==> src/rtl/clk_div_ctrl.sv <==
// Programmable CPU clock divider: clk_out with equal high/low phases of `half` clk cycles,
// a one-cycle clk_en at each rising toggle, run/halt/single-step control and a period counter.
module clk_div_ctrl #(
    parameter int CNT_W        = 16,
    parameter int DEFAULT_HALF = 1,
    parameter int PCNT_W       = 32
) (
    input  logic              clk,
    input  logic              reset,
    input  logic [CNT_W-1:0]  half_in,
    input  logic              half_load,
    input  logic              run,
    input  logic              step,
    output logic              clk_out,
    output logic              clk_en,
    output logic              halted,
    output logic              load_pend,
    output logic [PCNT_W-1:0] periods
);

    typedef enum logic [1:0] {
        S_HALT  = 2'd0,
        S_RUN   = 2'd1,
        S_STEP  = 2'd2,
        S_DRAIN = 2'd3
    } state_t;

    state_t              state_reg;
    state_t              state_next;
    logic [CNT_W-1:0]    cnt_reg;
    logic [CNT_W-1:0]    half_reg;
    logic [CNT_W-1:0]    pend_half_reg;
    logic                load_pend_reg;
    logic                clk_out_reg;
    logic                clk_en_reg;
    logic                halted_reg;
    logic [PCNT_W-1:0]   periods_reg;

    logic [CNT_W-1:0]    load_val;
    logic                at_end;
    logic                counting;
    logic                rise;
    logic                fall;

    always_comb begin
        load_val = (half_in == '0) ? CNT_W'(1) : half_in;
        at_end   = (cnt_reg == half_reg - CNT_W'(1));

        // A RUN state asked to stop while low halts immediately, so it must not count.
        counting = 1'b0;
        case (state_reg)
            S_RUN:           counting = run || clk_out_reg;
            S_STEP, S_DRAIN: counting = 1'b1;
            default:         counting = 1'b0;
        endcase

        rise = counting && at_end && !clk_out_reg;
        fall = counting && at_end && clk_out_reg;

        state_next = state_reg;
        case (state_reg)
            S_HALT: begin
                if (run)
                    state_next = S_RUN;
                else if (step)
                    state_next = S_STEP;
            end
            S_RUN: begin
                if (!run)
                    state_next = (!clk_out_reg || fall) ? S_HALT : S_DRAIN;
            end
            default: begin
                if (run)
                    state_next = S_RUN;
                else if (fall)
                    state_next = S_HALT;
            end
        endcase
    end

    always_ff @(posedge clk or posedge reset) begin
        if (reset) begin
            state_reg     <= S_HALT;
            cnt_reg       <= '0;
            half_reg      <= CNT_W'(DEFAULT_HALF);
            pend_half_reg <= '0;
            load_pend_reg <= 1'b0;
            clk_out_reg   <= 1'b0;
            clk_en_reg    <= 1'b0;
            halted_reg    <= 1'b1;
            periods_reg   <= '0;
        end else begin
            state_reg  <= state_next;
            halted_reg <= (state_next == S_HALT);
            clk_en_reg <= 1'b0;

            if (counting) begin
                if (at_end) begin
                    cnt_reg     <= '0;
                    clk_out_reg <= ~clk_out_reg;
                end else begin
                    cnt_reg <= cnt_reg + CNT_W'(1);
                end
                if (rise) begin
                    clk_en_reg  <= 1'b1;
                    periods_reg <= periods_reg + PCNT_W'(1);
                end
            end else begin
                cnt_reg     <= '0;
                clk_out_reg <= 1'b0;
            end

            // New half-periods only take effect at a falling toggle or while halted,
            // so a phase always runs for the half value it started with.
            if (state_reg == S_HALT) begin
                if (half_load) begin
                    pend_half_reg <= load_val;
                    load_pend_reg <= 1'b1;
                end else if (load_pend_reg) begin
                    half_reg      <= pend_half_reg;
                    load_pend_reg <= 1'b0;
                end
            end else if (fall) begin
                if (half_load)
                    half_reg <= load_val;
                else if (load_pend_reg)
                    half_reg <= pend_half_reg;
                load_pend_reg <= 1'b0;
            end else if (half_load) begin
                pend_half_reg <= load_val;
                load_pend_reg <= 1'b1;
            end
        end
    end

    assign clk_out   = clk_out_reg;
    assign clk_en    = clk_en_reg;
    assign halted    = halted_reg;
    assign load_pend = load_pend_reg;
    assign periods   = periods_reg;

endmodule

==> config.mk <==
export PLATFORM = asap7
export DESIGN_NAME = clk_div_ctrl
export DESIGN_NICKNAME = d
export VERILOG_FILES = /design/src/rtl/clk_div_ctrl.sv
export SDC_FILE = /design/constraint.sdc
export NUM_CORES = 1
export LEC_CHECK = 0
export ABC_AREA = 1
export BUFFER_PORTS_ARGS = -buffer_cell BUFx2_ASAP7_75t_R
export CAP_MARGIN = 25
export CORE_ASPECT_RATIO = 0.7
export CORE_MARGIN = 1.2
export CORE_UTILIZATION = 46
export CORNER = WC
export CTS_BUF_LIST = BUFx8_ASAP7_75t_R
export DETAILED_ROUTE_END_ITERATION = 12
export GPL_ROUTABILITY_DRIVEN = 0
export HOLD_SLACK_MARGIN = 8.0
export PLACE_DENSITY = 0.72
export SLEW_MARGIN = 20
export SYNTH_ARGS = -nofsm -noshare
export SYNTH_HDL_FRONTEND = slang
export SYNTH_SLANG_ARGS = --single-unit
==> constraint.sdc <==
# times in ps, capacitances in fF
create_clock -name clk -period 810 [get_ports clk]
set_input_delay 40.5 -clock clk [delete_from_list [all_inputs] [get_ports clk]]
set_output_delay 40.5 -clock clk [all_outputs]
set_load 5 [all_outputs]
==> asap7_excerpts/config.mk <==
# From asap7/config.mk (excerpt)
# A value set with ?= is a default, which the design's own settings replace.
export DONT_USE_CELLS          = *x1p*_ASAP7* *xp*_ASAP7*
export DONT_USE_CELLS          += SDF* ICG*
export PLACE_DENSITY ?= 0.60
export MIN_ROUTING_LAYER       ?= M2
export MIN_CLK_ROUTING_LAYER   ?= M4
export MAX_ROUTING_LAYER       ?= M7
==> asap7_excerpts/tech.lef <==
# From asap7/lef/asap7_tech_1x_201209.lef (excerpt)
LAYER M2
  TYPE ROUTING ;
  DIRECTION HORIZONTAL ;
  WIDTH 0.018 ;
  PITCH 0.045 0.036 ;
END M2
LAYER M3
  TYPE ROUTING ;
  DIRECTION VERTICAL ;
  PITCH 0.036 ;
  WIDTH 0.018 ;
END M3
LAYER M4
  TYPE ROUTING ;
  DIRECTION HORIZONTAL ;
  PITCH 0.048 ;
  WIDTH 0.024 ;
END M4
LAYER M5
  TYPE ROUTING ;
  DIRECTION VERTICAL ;
  PITCH 0.048 ;
  WIDTH 0.024 ;
END M5
LAYER M6
  TYPE ROUTING ;
  DIRECTION HORIZONTAL ;
  PITCH 0.064 ;
  WIDTH 0.032 ;
END M6
LAYER M7
  TYPE ROUTING ;
  DIRECTION VERTICAL ;
  PITCH 0.064 ;
  WIDTH 0.032 ;
  TYPE ROUTING ;
  DIRECTION VERTICAL ;
END M7
# From asap7/lef/asap7sc7p5t_28_R_1x_220121a.lef (excerpt)
SITE asap7sc7p5t
  CLASS CORE ;
  SIZE 0.054 BY 0.270 ;
END asap7sc7p5t
==> asap7_excerpts/setRC.tcl <==
# From asap7/setRC.tcl (excerpt)
# Resistance in kohm and capacitance in fF, per um of wire. Final timing uses extracted values instead.
set_layer_rc -layer M2 -resistance 4.62311E-02 -capacitance 1.84542E-01
set_layer_rc -layer M3 -resistance 3.63251E-02 -capacitance 1.53955E-01
set_layer_rc -layer M4 -resistance 2.03083E-02 -capacitance 1.89434E-01
set_layer_rc -layer M5 -resistance 1.93005E-02 -capacitance 1.71593E-01
set_layer_rc -layer M6 -resistance 1.18619E-02 -capacitance 1.76146E-01
set_layer_rc -layer M7 -resistance 1.25311E-02 -capacitance 1.47030E-01
set_wire_rc -signal -resistance 3.23151E-02 -capacitance 1.73323E-01
set_wire_rc -clock -resistance 5.13971E-02 -capacitance 1.44549E-01
==> asap7_excerpts/cells.lib <==
/* Parts of the Liberty data used for synthesis and timing (excerpt, values as in the source).
   Cells: for some kinds of gate, the type with the most total area after synthesis of run 1. It
   also covers part of the worst setup path after layout of run 1. Delay tables are given for some
   arcs of that path, cut to the rows and columns near its slews and loads. Of an arc's conditions,
   only those that set its delay on the path are kept. Units and nominal conditions, the same in
   each file, are given once. Other cells, attributes and tables are omitted. */
/* asap7/lib/NLDM/asap7sc7p5t_AO_RVT_SS_nldm_211120.lib.gz */
library (asap7sc7p5t_AO_RVT_SS_nldm_211120) {
  delay_model : table_lookup;
  capacitive_load_unit (1,ff);
  leakage_power_unit : "1pW";
  time_unit : "1ps";
  voltage_unit : "1V";
  input_threshold_pct_fall : 50;
  input_threshold_pct_rise : 50;
  nom_temperature : 100;
  nom_voltage : 0.63;
  output_threshold_pct_fall : 50;
  output_threshold_pct_rise : 50;
  slew_lower_threshold_pct_fall : 10;
  slew_lower_threshold_pct_rise : 10;
  slew_upper_threshold_pct_fall : 90;
  slew_upper_threshold_pct_rise : 90;
  operating_conditions (PVT_0P63V_100C) {
    process : 1;
    temperature : 100;
    voltage : 0.63;
  }
  lu_table_template (delay_template_7x7_x1) {
    variable_1 : input_net_transition;
    variable_2 : total_output_net_capacitance;
  }
  cell (AOI21x1_ASAP7_75t_R) {
    area : 0.11664;
    pin (Y) {
      direction : output;
      function : "(!A1 * !B) + (!A2 * !B)";
      timing () {
        related_pin : "A2";
        timing_sense : negative_unate;
        timing_type : combinational;
        cell_rise (delay_template_7x7_x1) {
          index_1 ("10, 20, 40");
          index_2 ("2.88, 5.76, 11.52");
          values ( \
            "30.0598, 48.3105, 84.7338", \
            "32.6812, 50.951, 87.3792", \
            "37.7186, 55.9967, 92.5412" \
          );
        }
      }
    }
    pin (A1) {
      direction : input;
      capacitance : 1.02945;
    }
    pin (A2) {
      direction : input;
      capacitance : 0.885352;
    }
    pin (B) {
      direction : input;
      capacitance : 1.06635;
    }
  }
}
/* asap7/lib/NLDM/asap7sc7p5t_OA_RVT_SS_nldm_211120.lib.gz */
library (asap7sc7p5t_OA_RVT_SS_nldm_211120) {
  lu_table_template (delay_template_7x7_x1) {
    variable_1 : input_net_transition;
    variable_2 : total_output_net_capacitance;
  }
  cell (OAI21x1_ASAP7_75t_R) {
    area : 0.11664;
    leakage_power () {
      value : 1909.21;
    }
    pin (Y) {
      direction : output;
      function : "(!A1 * !A2) + (!B)";
      timing () {
        related_pin : "B";
        timing_sense : negative_unate;
        timing_type : combinational;
        when : "(!A1 * A2)";
        cell_rise (delay_template_7x7_x1) {
          index_1 ("20, 40");
          index_2 ("0.72, 1.44");
          values ( \
            "13.127, 16.0985", \
            "17.3281, 21.4782" \
          );
        }
      }
    }
    pin (A1) {
      direction : input;
      capacitance : 1.02824;
    }
    pin (A2) {
      direction : input;
      capacitance : 0.874367;
    }
    pin (B) {
      direction : input;
      capacitance : 1.16756;
    }
  }
}
/* asap7/lib/NLDM/asap7sc7p5t_SEQ_RVT_SS_nldm_220123.lib */
library (asap7sc7p5t_SEQ_RVT_SS_nldm_220123) {
  cell (DFFASRHQNx1_ASAP7_75t_R) {
    area : 0.37908;
    leakage_power () {
      value : 4004.39;
    }
    pin (QN) {
      direction : output;
      function : "IQN";
    }
    pin (CLK) {
      direction : input;
      capacitance : 0.433982;
    }
    pin (D) {
      direction : input;
      capacitance : 0.527811;
    }
    pin (RESETN) {
      direction : input;
      capacitance : 0.704025;
    }
    pin (SETN) {
      direction : input;
      capacitance : 1.02641;
    }
    ff (IQN,IQNN) {
      clear : "!SETN";
      clocked_on : "CLK";
      next_state : "!D";
      preset : "!RESETN";
    }
  }
}
/* asap7/lib/NLDM/asap7sc7p5t_SIMPLE_RVT_SS_nldm_211120.lib.gz */
library (asap7sc7p5t_SIMPLE_RVT_SS_nldm_211120) {
  lu_table_template (delay_template_7x7_x1) {
    variable_1 : input_net_transition;
    variable_2 : total_output_net_capacitance;
  }
  cell (NAND2x1_ASAP7_75t_R) {
    area : 0.08748;
    leakage_power () {
      value : 1019.9;
    }
    pin (Y) {
      direction : output;
      function : "(!A) + (!B)";
      timing () {
        related_pin : "B";
        timing_sense : negative_unate;
        timing_type : combinational;
        cell_rise (delay_template_7x7_x1) {
          index_1 ("10, 20");
          index_2 ("0.72, 1.44");
          values ( \
            "13.9611, 18.9133", \
            "17.548, 22.3197" \
          );
        }
      }
    }
    pin (A) {
      direction : input;
      capacitance : 0.924899;
    }
    pin (B) {
      direction : input;
      capacitance : 0.924444;
    }
  }
  cell (NOR2x1_ASAP7_75t_R) {
    area : 0.08748;
    pin (Y) {
      direction : output;
      function : "(!A * !B)";
      timing () {
        related_pin : "B";
        timing_sense : negative_unate;
        timing_type : combinational;
        cell_fall (delay_template_7x7_x1) {
          index_1 ("10, 20, 40");
          index_2 ("1.44, 2.88");
          values ( \
            "15.5936, 22.746", \
            "19.281, 26.4083", \
            "25.8017, 33.9297" \
          );
        }
      }
    }
    pin (A) {
      direction : input;
      capacitance : 0.940205;
    }
    pin (B) {
      direction : input;
      capacitance : 0.955654;
    }
  }
  cell (XOR2x2_ASAP7_75t_R) {
    area : 0.16038;
    leakage_power () {
      value : 3291.53;
    }
    pin (Y) {
      direction : output;
      function : "(A * !B) + (!A * B)";
    }
    pin (A) {
      direction : input;
      capacitance : 0.847255;
    }
    pin (B) {
      direction : input;
      capacitance : 0.901156;
    }
  }
}
After elaboration in Yosys (flattened, before gate mapping)
Index checks and enable logic that the tools add are counted.
{ "totals": {"ramBits": 0, "mem_bits_ro": 0, "elab_cells": 61, "memories": 0, "out_inout_bits": 36, "regBits": 86, "latchBits": 0} }
{ "op_classes": {"bitwise_logic": 1, "mux": 27, "eq_ne": 7, "n_addsub": 3, "order_cmp": 0, "reduce_logical": 14, "div": 0, "mul": 0, "n_shift": 0} }
{ "ops": {"columns": ["op", "count"], "rows": [
  ["two-way mux 16 bit", 11],
  ["adder 32 x 1 -> 32 bit, second input constant", 1],
  ["adder 16 x 1 -> 16 bit, second input constant", 1],
  ["== test 16 bit", 1],
  ["zero test 16 bit", 1],
  ["subtractor 16 x 1 -> 16 bit, second input constant", 1],
  ["two-way mux 2 bit", 6],
  ["two-way mux 1 bit", 8],
  ["== test 2 bit, second input constant", 2],
  ["zero test 2 bit", 2],
  ["!= test 2 bit, second input constant", 2],
  ["case mux 2 bit (2 select lines)", 1],
  ["AND reduction 2 bit", 2],
  ["logical AND 1 bit", 3],
  ["nonzero test 3 bit", 1],
  ["== test 2 x 1 -> 1 bit, second input constant", 1],
  ["logical OR 1 bit", 2],
  ["!= test 2 x 1 -> 1 bit, second input constant", 1],
  ["case mux 1 bit (2 select lines)", 1],
  ["nonzero test 2 bit", 1],
  ["OR reduction 2 bit", 1],
  ["zero test 1 bit", 1],
  ["inverter 1 bit", 1]
]} }

Depth between registers and ports, before layout
Gate-level depths: netlist of run 1.
{ "depth": {"word_depth": 10, "ltp_mapped": 15, "depth_no_buf": 14} }

Worst setup path before layout of run 1
OpenSTA, ideal clock, no wires.
{ "synth_timing": {"kind": "register -> register", "start": "reg half_reg[0]", "end": "reg half_reg[2]", "path_slack_ps": 149.8, "setup_ps": 36.4, "stages_incl_launch_ff": 15, "arrival_time_ps": 623.8, "cell_sequence": "DFFASRHQNx1 > NAND2x2 > NOR2x2 > NAND2x2 > XNOR2x2 > INVx1 > NOR2x1 > INVx1 > NOR2x1 > NAND2x1 > NOR2x1 > AOI21x1 > BUFx6f > OAI21x1 > NAND2x2"} }
{ "synth_via": {"elab_chain_len": 6} }
{ "synth_rtl": {"columns": ["element", "line", "text"], "rows": [
  ["start: declaration", "31", "logic [CNT_W-1:0] half_reg;"],
  ["start signal: assignment", "85", "half_reg <= CNT_W'(DEFAULT_HALF);"],
  ["start signal: assignment", "120", "half_reg <= pend_half_reg;"],
  ["start signal: assignment", "125", "half_reg <= load_val;"],
  ["subtractor 16 x 1 -> 16 bit", "47", "at_end = (cnt_reg == half_reg - CNT_W'(1));"],
  ["== test 16 bit", "47", null],
  ["logical AND 1 bit (2 in a row)", "58", "fall = counting && at_end && clk_out_reg;"],
  ["nonzero test 2 bit (no line)", null, null],
  ["AND reduction 2 bit (no line)", null, null]
]} }
Every way passes these cells.
A chain may end at the register's enable or synchronous reset.

Worst setup path in the final report of run 1
{ "layout_timing": {"start": "reg half_reg[1]", "end": "reg pend_half_reg[7]"} }
{ "layout_via": {"elab_chain_len": 5} }
{ "layout_rtl": {"columns": ["element", "line", "text"], "rows": [
  ["subtractor 16 x 1 -> 16 bit", "47", null],
  ["== test 16 bit", "47", null],
  ["logical AND 1 bit (2 in a row)", "58", null],
  ["!= test 2 x 1 -> 1 bit (no line)", null, null],
  ["end signal: assignment", "117", "pend_half_reg <= load_val;"],
  ["end signal: assignment", "130", "pend_half_reg <= load_val;"],
  ["end: declaration", "32", "logic [CNT_W-1:0] pend_half_reg;"]
]} }
Every way passes these cells.

The excerpt's cells in the synthesized netlist of run 1
{ "synth_cell_usage": {"columns": ["lib_cell", "count", "area_um2"], "rows": [
  ["DFFASRHQNx1", 86, 32.601],
  ["OAI21x1", 109, 12.714],
  ["NAND2x1", 87, 7.611],
  ["XOR2x2", 38, 6.094],
  ["NOR2x1", 49, 4.287],
  ["AOI21x1", 15, 1.750],
  ["other types (27)", 282, 25.063],
  ["total", 666, 90.119]
]} }

Cell delays on the worst setup path of the routed design of run 1
Extracted parasitics: loads include the wires, and delays are computed at the effective capacitance, not at the whole load.
{ "layout_launch": {"kind": "register -> register", "launch_clock_arrival_ps": 78.0} }
{ "layout_arcs": {"columns": ["lib_cell", "arc", "edges", "input_wire_delay_ps", "input_slew_ps", "fanout", "load_cap_fF", "arc_delay_ps"], "rows": [
  ["DFFASRHQNx1", "CLK->QN", "rise->fall", 0.0, 26.3, 6, 6.62, 136.9],
  ["NAND2x2", "B->Y", "fall->rise", 0.4, 97.3, 5, 6.27, 58.7],
  ["NOR2x2", "A->Y", "rise->fall", 0.6, 70.1, 9, 10.78, 59.2],
  ["NAND2x2", "A->Y", "fall->rise", 0.6, 72.9, 5, 5.98, 54.2],
  ["XNOR2x2", "B->Y", "rise->fall", 0.5, 64.0, 2, 1.24, 65.2],
  ["INVx1", "A->Y", "fall->rise", 0.1, 17.6, 1, 0.97, 16.0],
  ["NOR2x1", "A->Y", "rise->fall", 0.1, 19.4, 2, 1.95, 23.4],
  ["INVx1", "A->Y", "fall->rise", 0.1, 31.7, 1, 1.08, 21.0],
  ["NOR2x1", "A->Y", "rise->fall", 0.1, 24.7, 1, 0.99, 20.4],
  ["NAND2x1", "B->Y", "fall->rise", 0.0, 20.0, 1, 1.05, 19.7],
  ["NOR2x1", "B->Y", "rise->fall", 0.1, 26.6, 2, 2.20, 25.2],
  ["AOI21x1", "A2->Y", "fall->rise", 0.3, 31.9, 8, 8.39, 69.6],
  ["BUFx3", "A->Y", "rise->rise", 2.3, 132.9, 9, 8.79, 69.9],
  ["NAND2x1", "B->Y", "rise->fall", 1.0, 51.5, 1, 1.33, 23.7],
  ["OAI21x1", "B->Y", "fall->rise", 0.1, 26.4, 1, 0.72, 14.5]
]} }
{ "layout_capture": {"arrival_time_ps": 762.0, "required_ps": 856.1, "path_slack_ps": 94.1} }

==> results_dict.tcl, run 1 <==
set metrics [dict create \
    total_power_mw 0.278 \
    drt_wl_total_um 1550 \
    post-place-cells 880 \
    drive_gt1_share_pct 24.7 \
    fillers 1047 \
    powerDensity_mw_per_mm2 2700 \
    p_sw_share_pct 41.8 \
    drcViolationCount 0 \
    pin_count 57 \
    ys_seq_area_share_pct 36.2 \
    netlist_area_sq_um 90.1 \
    synth_adder_area_share_pct 0 \
    slew_violations 0 \
    required_ps 856 \
    grt.total_usage_pct 7.31 \
    fmaxAchievable_mhz 1400 \
    dieArea_sq_um 270 \
    initial_core_util_pct 47.6 \
    cp-start-kind "register" \
    worst_pin_slew_ps 237 \
    clock-sinks 86 \
    hold_class "in -> async" \
    die_h_um 14.1 \
    synth_compound_area_share_pct 17.7 \
    internal-power_mw 0.161 \
    syn_avg_cell_area_sq_um 0.135 \
    cts_tree "done" \
    n_antenna_cell 0 \
    syn_inst 666 \
    critPathKind "reg -> reg" \
    final_cell_count_no_fill 913 \
    dp_hpwl_um 1240 \
    drt_iter0_markers 87 \
    die_w_um 19.1 \
    viasPerCell 6.45 \
    cts_buffer_depth 2 \
    largest_reg_flops 32 \
    period_needed_ps 716 \
    clkLatencyLatePin_ps 78 \
    clockPowerShare_pct 27.6 \
    p_leak_nw 1030 \
    cp_slowest_cell "DFFASRHQNx1" \
    cap_violations 0 \
    clk_pin_slew_worst_paths_ps 26 \
    num_vias 5893 \
    cpPeakStageDelay_ps 137 \
    grt_pass1_vias 5324 \
    grt_pass1_wl_um 2580 \
    power_frac_comb_pct 41.6 \
    ir_drop_v 0.00114 \
    grt-ovfl-total 0 \
    core-area_sq_um 189 \
    htree_levels 3 \
    wl_per_cell_um 1.70 \
    antenna_left 0 \
    synthXorXnorAreaFrac_pct 8.56 \
    synth_ff_type "DFFASRHQNx1" \
    outcome "finished, final reports clean" \
    numPortBuffers 56 \
    cts_resized 0 \
    fin_crit_sh_pct 88.4 \
    cts_inserted_buffers 9 \
    hold_buffers 16 \
    synth_simple_gate_area_share_pct 29.9 \
    end_kind "register" \
    cts-root-buf "BUFx8" \
    grt_setup_unrepaired "no" \
    utilization_pct 54.4 \
    slew-limit-headroom_pct 26.0 \
    areaGrowthSynthToFinish_pct 14.2 \
    ff2ff_path_depth 14 \
    setup_viol 0 \
    arrival_ps 762 \
    p_switching_mw 0.116 \
    cp_cell_sequence "NAND2x2 -> NOR2x2 -> NAND2x2 -> XNOR2x2 -> INVx1 -> NOR2x1 -> INVx1 -> NOR2x1 -> NAND2x1 -> NOR2x1 -> AOI21x1 -> BUFx3 -> NAND2x1 -> OAI21x1" \
    multi_input_area_sq_um 50.6 \
    layout.nets 845 \
    crit_top_cell "NOR2x1" \
    grt_max_degree 55 \
    synth_comb_area_leader "simple AND/OR/NAND/NOR gates" \
    final-seq-area_sq_um 32.6 \
    p_seq_share_pct 30.8 \
    crit_path_max_fanout 9 \
    yosysWarnings 1 \
    ys_ff_latch 86 \
    setup_tns_ps 0 \
    cts_setup_buffers 0 \
    rows 42 \
    hold_violations 0 \
    dr.pass1.iters 4 \
    yosysUniqueCellTypes 33 \
    finalClockSkew_ps 5.53 \
    ys_async_sr_fraction_pct 100 \
]
==> critical path: cells and delay by family, from the launching register on <==
family / cells / cell delay, ps
buffers and inverters: 3 / 107
AO/OA/AOI/OAI: 2 / 84
AND/OR/NAND/NOR: 8 / 284
XOR/XNOR: 1 / 65
flip-flops: 1 / 137
==> final timing paths <==
kind	start	end	slack (ps)
max in group asynchronous	reset	cnt_reg[8]	627
worst min-delay path	reset	clk_en	9
worst max-delay path	half_reg[1]	pend_half_reg[7]	94
min in group clk	half_in[12]	pend_half_reg[12]	20
worst min register to register	pend_half_reg[15]	pend_half_reg[15]	81
worst max register to register	half_reg[1]	pend_half_reg[7]	94
==> cell usage in the layout (no fill, tap or decap), drive strengths merged <==
cell type  instances
AND2              15
XNOR2              9
OR4                4
NAND3             10
AND4               7
OAI21            109
INV              108
AOI21             15
NOR2              56
AND5               3
BUF               94
TIEHI             86
NAND2            114
DFFASRHQN         86
AO21              12
AOI22              1
OR3               19
XOR2              39
NOR3               5
AND3              33
OA21               3
CKINVDC            1
==> logic make-up (layout without fill, tap and decap cells) <==
family | count (synthesis) | after routing
and+or+nand+nor | 266 | 266
AOI/OAI and AO/OA | 140 | 140
buffers and inverters | 125 | 203
DFF | 86 | 86
xor gates and xnor gates | 48 | 48
other | 1 | 86
==> routing by layer <==
metal / wire length, um / track usage (%) / vias up
M1: - / - / 2341
M3: 666 / 12.5 / 251
M5: 29 / 1.31 / 0
M6: 0 / 0 / 0
M4: 126 / 2.30 / 46
M2: 732 / 19.9 / 3255
M7: 0 / 0 / -
==> synth_stat cells (all sizes together) (5+ instances only) <==
master     count  area share, %
BUF           20            2.5
NOR2          56            5.9
OAI21        109             14
OR3           19            1.8
AND2          15            1.5
AND4           7           0.81
XNOR2          9            1.6
XOR2          39            7.0
AND3          33            3.2
DFFASRHQN     86             36
AO21          12            1.2
NAND2        114             13
INV          105            5.2
AOI21         15            1.9
NAND3         10            1.9
NOR3           5            1.0
==> area by class of cell <==
cell class | count | area share, %
timing repair buffer | 82 | 5.92
clock inverter | 4 | 0.539
tap | 84 | 2.38
sequential | 86 | 31.7
tie | 86 | 3.66
clock buffer | 12 | 2.04
inverter | 105 | 4.58
multi-input combinational | 454 | 49.2
==> power groups by stage <==
| stage | sequential, mW | clock, mW | combinational, mW |
|---|---|---|---|
| after floorplan | 0.0852 | 0 | 0.106 |
| after global placement | 0.0873 | 0 | 0.114 |
| after detailed placement | 0.0873 | 0 | 0.115 |
| after CTS | 0.0857 | 0.0782 | 0.116 |
| after global routing | 0.0864 | 0.0812 | 0.122 |
| final | 0.0857 | 0.0766 | 0.116 |
==> stage by stage <==
stage	setup slack (ps)	instance area [sq um]	hold slack, ps
after floorplan	150	93.8	33.4
after global placement	107	99.0	71.4
after detailed placement	98.3	99.0	70.4
after CTS	96.7	103	8.69
after global routing	64.9	103	8.79
final	94.1	103	8.84
No activity file was read; power rests on OpenSTA's default activity.
==> run 2: changes to the inputs <==
Settings changed: CORE_MARGIN 1.2 to unset.
==> run 2 against run 1 <==
Maximum frequency barely moved. Clock power fell by 8.0%. First-iteration DRC count fell by 23%. Clock skew rose by 1.1 ps. Critical path depth fell by 1.
==> results_dict.tcl, run 2 (same netlist as run 1, synthesis figures left out) <==
set metrics [dict create \
    crit_path_max_fanout 12 \
    worst_pin_slew_ps 240 \
    cp_slowest_cell "DFFASRHQNx1" \
    clkLatencyLatePin_ps 81 \
    final_common_cell "OAI21x1" \
    mostFrequentLayoutCells "OAI21x1, INVx1, NAND2x1" \
    grt_pass1_wl_um 2570 \
    slew_violations 0 \
    cts-root-buf "BUFx8" \
    grt_setup_unrepaired "no" \
    dieArea_sq_um 257 \
    cts_buffer_depth 2 \
    final_area_sq_um 102 \
    n_antenna_cell 0 \
    powerDensity_mw_per_mm2 2650 \
    drive_gt1_share_pct 24.6 \
    cts_tree "done" \
    clock-sinks 86 \
    dr.pass1.iters 3 \
    required_ps 858 \
    viasPerCell 6.40 \
    crit_top_cell "NAND2x2" \
    drcViolationCount 0 \
    p_leak_nw 1020 \
    htree_levels 3 \
    cp_cell_sequence "NAND2x2 -> NOR2x2 -> NAND2x2 -> XNOR2x2 -> INVx1 -> NOR2x1 -> NAND3x1 -> NOR2x2 -> NAND2x2 -> AND2x2 -> INVx1 -> NOR2x1 -> AND2x2" \
    finalClockSkew_ps 6.65 \
    num_vias 5841 \
    cts_inserted_buffers 9 \
    grt-ovfl-total 0 \
    pin_count 57 \
    rows 43 \
    cap_violations 0 \
    place_area_sq_um 98.8 \
    cpPeakStageDelay_ps 135 \
    hold_violations 0 \
    setup_viol 0 \
    grt_max_degree 59 \
    die_w_um 18.7 \
    period_needed_ps 717 \
    core-area_sq_um 194 \
    hold_class "in -> async" \
    setup_tns_ps 0 \
    grt_pass1_vias 5257 \
    critPathKind "reg -> reg" \
    dp_hpwl_um 1180 \
    areaGrowthSynthToFinish_pct 13.6 \
    ir_drop_v 0.00106 \
    total_power_mw 0.271 \
    largest_reg_flops 32 \
    wl_per_cell_um 1.69 \
    die_h_um 13.7 \
    layout.nets 843 \
    cp-start-kind "register" \
    cts_resized 0 \
    fin_crit_sh_pct 88.5 \
    arrival_ps 765 \
    fmaxAchievable_mhz 1400 \
    numPortBuffers 56 \
    antenna_left 0 \
    cts_setup_buffers 0 \
    grt.total_usage_pct 7.66 \
    drt_iter0_markers 67 \
    clk_pin_slew_worst_paths_ps 27 \
    drt_wl_total_um 1540 \
    end_kind "register" \
    timing.hold.ws_ps 8.42 \
    slew-limit-headroom_pct 25.1 \
    initial_core_util_pct 46.5 \
    outcome "finished, final reports clean" \
]
run 2: changes by cell type in the layout (fill, tap and decap cells not counted), sizes merged:
cell | before | now
BUF | 94 | 90
INV | 108 | 109
run 2: through the flow:
step,setup slack (ps),util [%],instances
2_1_floorplan,150,-,751
3_3_place_gp,105,51.0,880
3_5_place_dp,97.5,51.0,880
4_1_cts,92.8,52.9,912
5_1_grt,61.7,52.9,912
6_report,93.5,52.9,912
run 2: layout make-up:
cell class / instances / area, sq um
Clock buffer: 10 / 1.75
Clock inverter: 5 / 0.612
Fill cell: 1043 / 91.3
Inverter: 105 / 4.71
Multi-Input combinational cell: 454 / 50.6
Sequential cell: 86 / 32.6
Tap cell: 86 / 2.51
Tie cell: 86 / 3.76
Timing Repair Buffer: 80 / 5.86
run 2: repair_timing:
item                       CTS  global route
hold endpoints to repair    17             0
setup endpoints to repair    0             0
hold buffers                17             0
run 2: final timing paths:
path                            slack, ps  depth (start not counted)                 to               from
min in group clk                       13                          3             halted                run
worst max-delay path                   93                         13        cnt_reg[13]        half_reg[1]
worst min register to register         81                          1  pend_half_reg[11]  pend_half_reg[11]
max in group asynchronous             600                          3        cnt_reg[12]              reset
worst max register to register         93                         13        cnt_reg[13]        half_reg[1]
worst min-delay path                    8                          2  pend_half_reg[13]              reset
run 2: worst max-delay path: cells and delay by family, from the launching register on:
kind,cells,cell delay (ps)
buffers and inverters,2,66
DFF,1,135
xor gates and xnor gates,1,65
and+or+nand+nor,10,414
run 2: metal layers:
metal | wire (um) | vias to the layer above | global-route usage [%] | part of all wire [%]
M7 | 0 | - | 0 | 0
M6 | 0 | 0 | 0 | 0
M5 | 32 | 0 | 1.77 | 2.1
M4 | 127 | 45 | 2.44 | 8.3
M3 | 666 | 272 | 13.0 | 43
M2 | 711 | 3189 | 20.8 | 46
M1 | - | 2335 | - | -
run 2: where the power goes:
part | switching, mW | internal, mW | leakage (nW)
clock network | 0.0355 | 0.0350 | 39.1
registers | 0.00986 | 0.0755 | 179
logic | 0.0707 | 0.0438 | 806
total | 0.116 | 0.154 | 1020
==> run 3: changes to the inputs <==
Clock period 810 ps to 742 ps, I/O delays scaled along.
==> run 3 against run 2 <==
Maximum frequency up 4.7%. Worst hold slack gained 6.6 ps. Register-to-register slack worse by 36 ps. Clock power is 9.5% higher. Sequential cell count stayed put. Largest power group unchanged. Sequential power is 7.4% higher. Core utilization is 0.23 points higher. First-iteration DRC count up 130%. Global-route usage hardly changed.
==> results_dict.tcl, run 3 (same netlist as run 1, synthesis figures left out) <==
set metrics [dict create \
    outcome "finished, final reports clean" \
    clockPowerShare_pct 26.0 \
    hold_violations 0 \
    period_needed_ps 684 \
    ir_drop_v 0.00124 \
    ff2ff_path_depth 13 \
    grt_pass1_vias 5364 \
    p_sw_share_pct 43.3 \
    grt_max_degree 52 \
    p_switching_mw 0.128 \
    core-area_sq_um 194 \
    cts_buffer_depth 2 \
    n_antenna_cell 0 \
    slew-limit-headroom_pct 25.5 \
    crit_family "simple AND/OR/NAND/NOR gates" \
    dr.pass1.iters 3 \
    grt_setup_unrepaired "no" \
    areaGrowthSynthToFinish_pct 14.1 \
    drive_gt1_share_pct 25.0 \
    powerDensity_mw_per_mm2 2880 \
    internal-power_mw 0.167 \
    crit_end "cnt_reg[13]" \
    critPathKind "reg -> reg" \
    setup.worst_path.start "half_reg[2]" \
    dp_hpwl_um 1200 \
    fillers 1037 \
    cts_tree "done" \
    worst-path-buf-inv 2 \
    hold_depth 4 \
    setup_viol 0 \
    die_w_um 18.7 \
    cap_violations 0 \
    total_power_mw 0.296 \
    p_leak_nw 1030 \
    cp_cell_sequence "NAND2x1 -> NOR2x2 -> NAND2x2 -> XNOR2x2 -> INVx1 -> NOR2x1 -> NAND3x1 -> NOR2x2 -> NAND2x2 -> AND2x2 -> INVx1 -> NOR2x1 -> AND2x2" \
    hold_class "in -> reg" \
    grt-ovfl-total 0 \
    clkLatencyLatePin_ps 80 \
    p_seq_share_pct 31.0 \
    initial_core_util_pct 46.5 \
    cp.depth 13 \
    clock-sinks 86 \
    htree_levels 3 \
    pin_count 57 \
    setup_tns_ps 0 \
    drt_wl_total_um 1550 \
    rows 43 \
    drt_iter0_markers 153 \
    dieArea_sq_um 257 \
    largest_reg_flops 32 \
    die_h_um 13.7 \
    end_kind "register" \
    cts_setup_buffers 0 \
    finalClockSkew_ps 5.32 \
    r2r_setup_slack_ps 58 \
    reg2reg_to "cnt_reg[13]" \
    antenna_left 0 \
    drcViolationCount 0 \
    layout.nets 848 \
    cp-start-kind "register" \
    power_frac_comb_pct 43.0 \
    worst_pin_slew_ps 238 \
    arrival_ps 733 \
    fmaxAchievable_mhz 1460 \
    wl_per_cell_um 1.69 \
    fin_crit_sh_pct 92.2 \
    cpPeakStageDelay_ps 118 \
    clk_pin_slew_worst_paths_ps 27 \
    required_ps 791 \
    mostFrequentLayoutCells "OAI21x1, INVx1, NAND2x1" \
    grt_pass1_wl_um 2590 \
    slew_violations 0 \
    cp_slowest_cell "DFFASRHQNx1" \
    cts-root-buf "BUFx8" \
    num_vias 5958 \
    cts_inserted_buffers 9 \
    numPortBuffers 56 \
    grt.total_usage_pct 7.67 \
    crit_path_max_fanout 12 \
    viasPerCell 6.50 \
    final_common_cell "OAI21x1" \
    r2r-start "half_reg[2]" \
]
-- run 3: worst min path at each step --
stage,startpoint,to,slack [ps]
finish,half_in[15],pend_half_reg[15],15
global route,half_in[6],pend_half_reg[6],12
CTS,half_in[15],pend_half_reg[15],13
detailed placement,run,state_reg[1],67
global placement,run,state_reg[1],68
floorplan,run,state_reg[1],30
-- run 3: layout make-up --
type	instances	area, sq um	area share [%]
Multi-Input combinational cell	454	50.6	49.2
Sequential cell	86	32.6	31.7
Timing Repair Buffer	85	6.30	6.12
Inverter	105	4.71	4.58
Tie cell	86	3.76	3.66
Tap cell	86	2.51	2.44
Clock buffer	9	1.57	1.53
Clock inverter	6	0.787	0.766
-- run 3: metrics by stage --
stage / instance area (sq um) / util, % / instances / hold WS [ps] / setup WS [ps]
after floorplan: 93.8 / - / 751 / 30.0 / 81.8
after global placement: 99.1 / 51.2 / 883 / 67.7 / 72.4
after detailed placement: 99.1 / 51.2 / 883 / 67.3 / 63.1
after CTS: 103 / 53.1 / 917 / 13.0 / 57.3
after global routing: 103 / 53.1 / 917 / 12.3 / 30.9
final: 103 / 53.1 / 917 / 15.1 / 57.7
-- run 3: power groups by stage --
stage               registers, mW  logic, mW  clock network (mW)
floorplan                  0.0930      0.115                   0
global placement           0.0936      0.126                   0
detailed placement         0.0938      0.126                   0
CTS                        0.0920      0.128              0.0782
global route               0.0927      0.134              0.0816
finish                     0.0919      0.127              0.0772
-- run 3: worst reg2reg max path, delay by kind of cell (launching register included) --
kind | cells | stage delay [ps]
XOR/XNOR | 1 | 66
buffers and inverters | 2 | 65
flip-flops | 1 | 118
AND/OR/NAND/NOR | 10 | 406
-- run 3: layer usage --
layer	global-route usage (%)	wire, um
M7	0	0
M6	0	0
M5	1.56	31
M4	2.31	131
M3	13.0	674
M2	21.2	712
-- run 3: what timing repair did --
| action | CTS | global route |
|---|---|---|
| hold buffers | 19 | 0 |
| endpoints found under the hold margin | 62 | 0 |
| gates resized for setup | 0 | 0 |
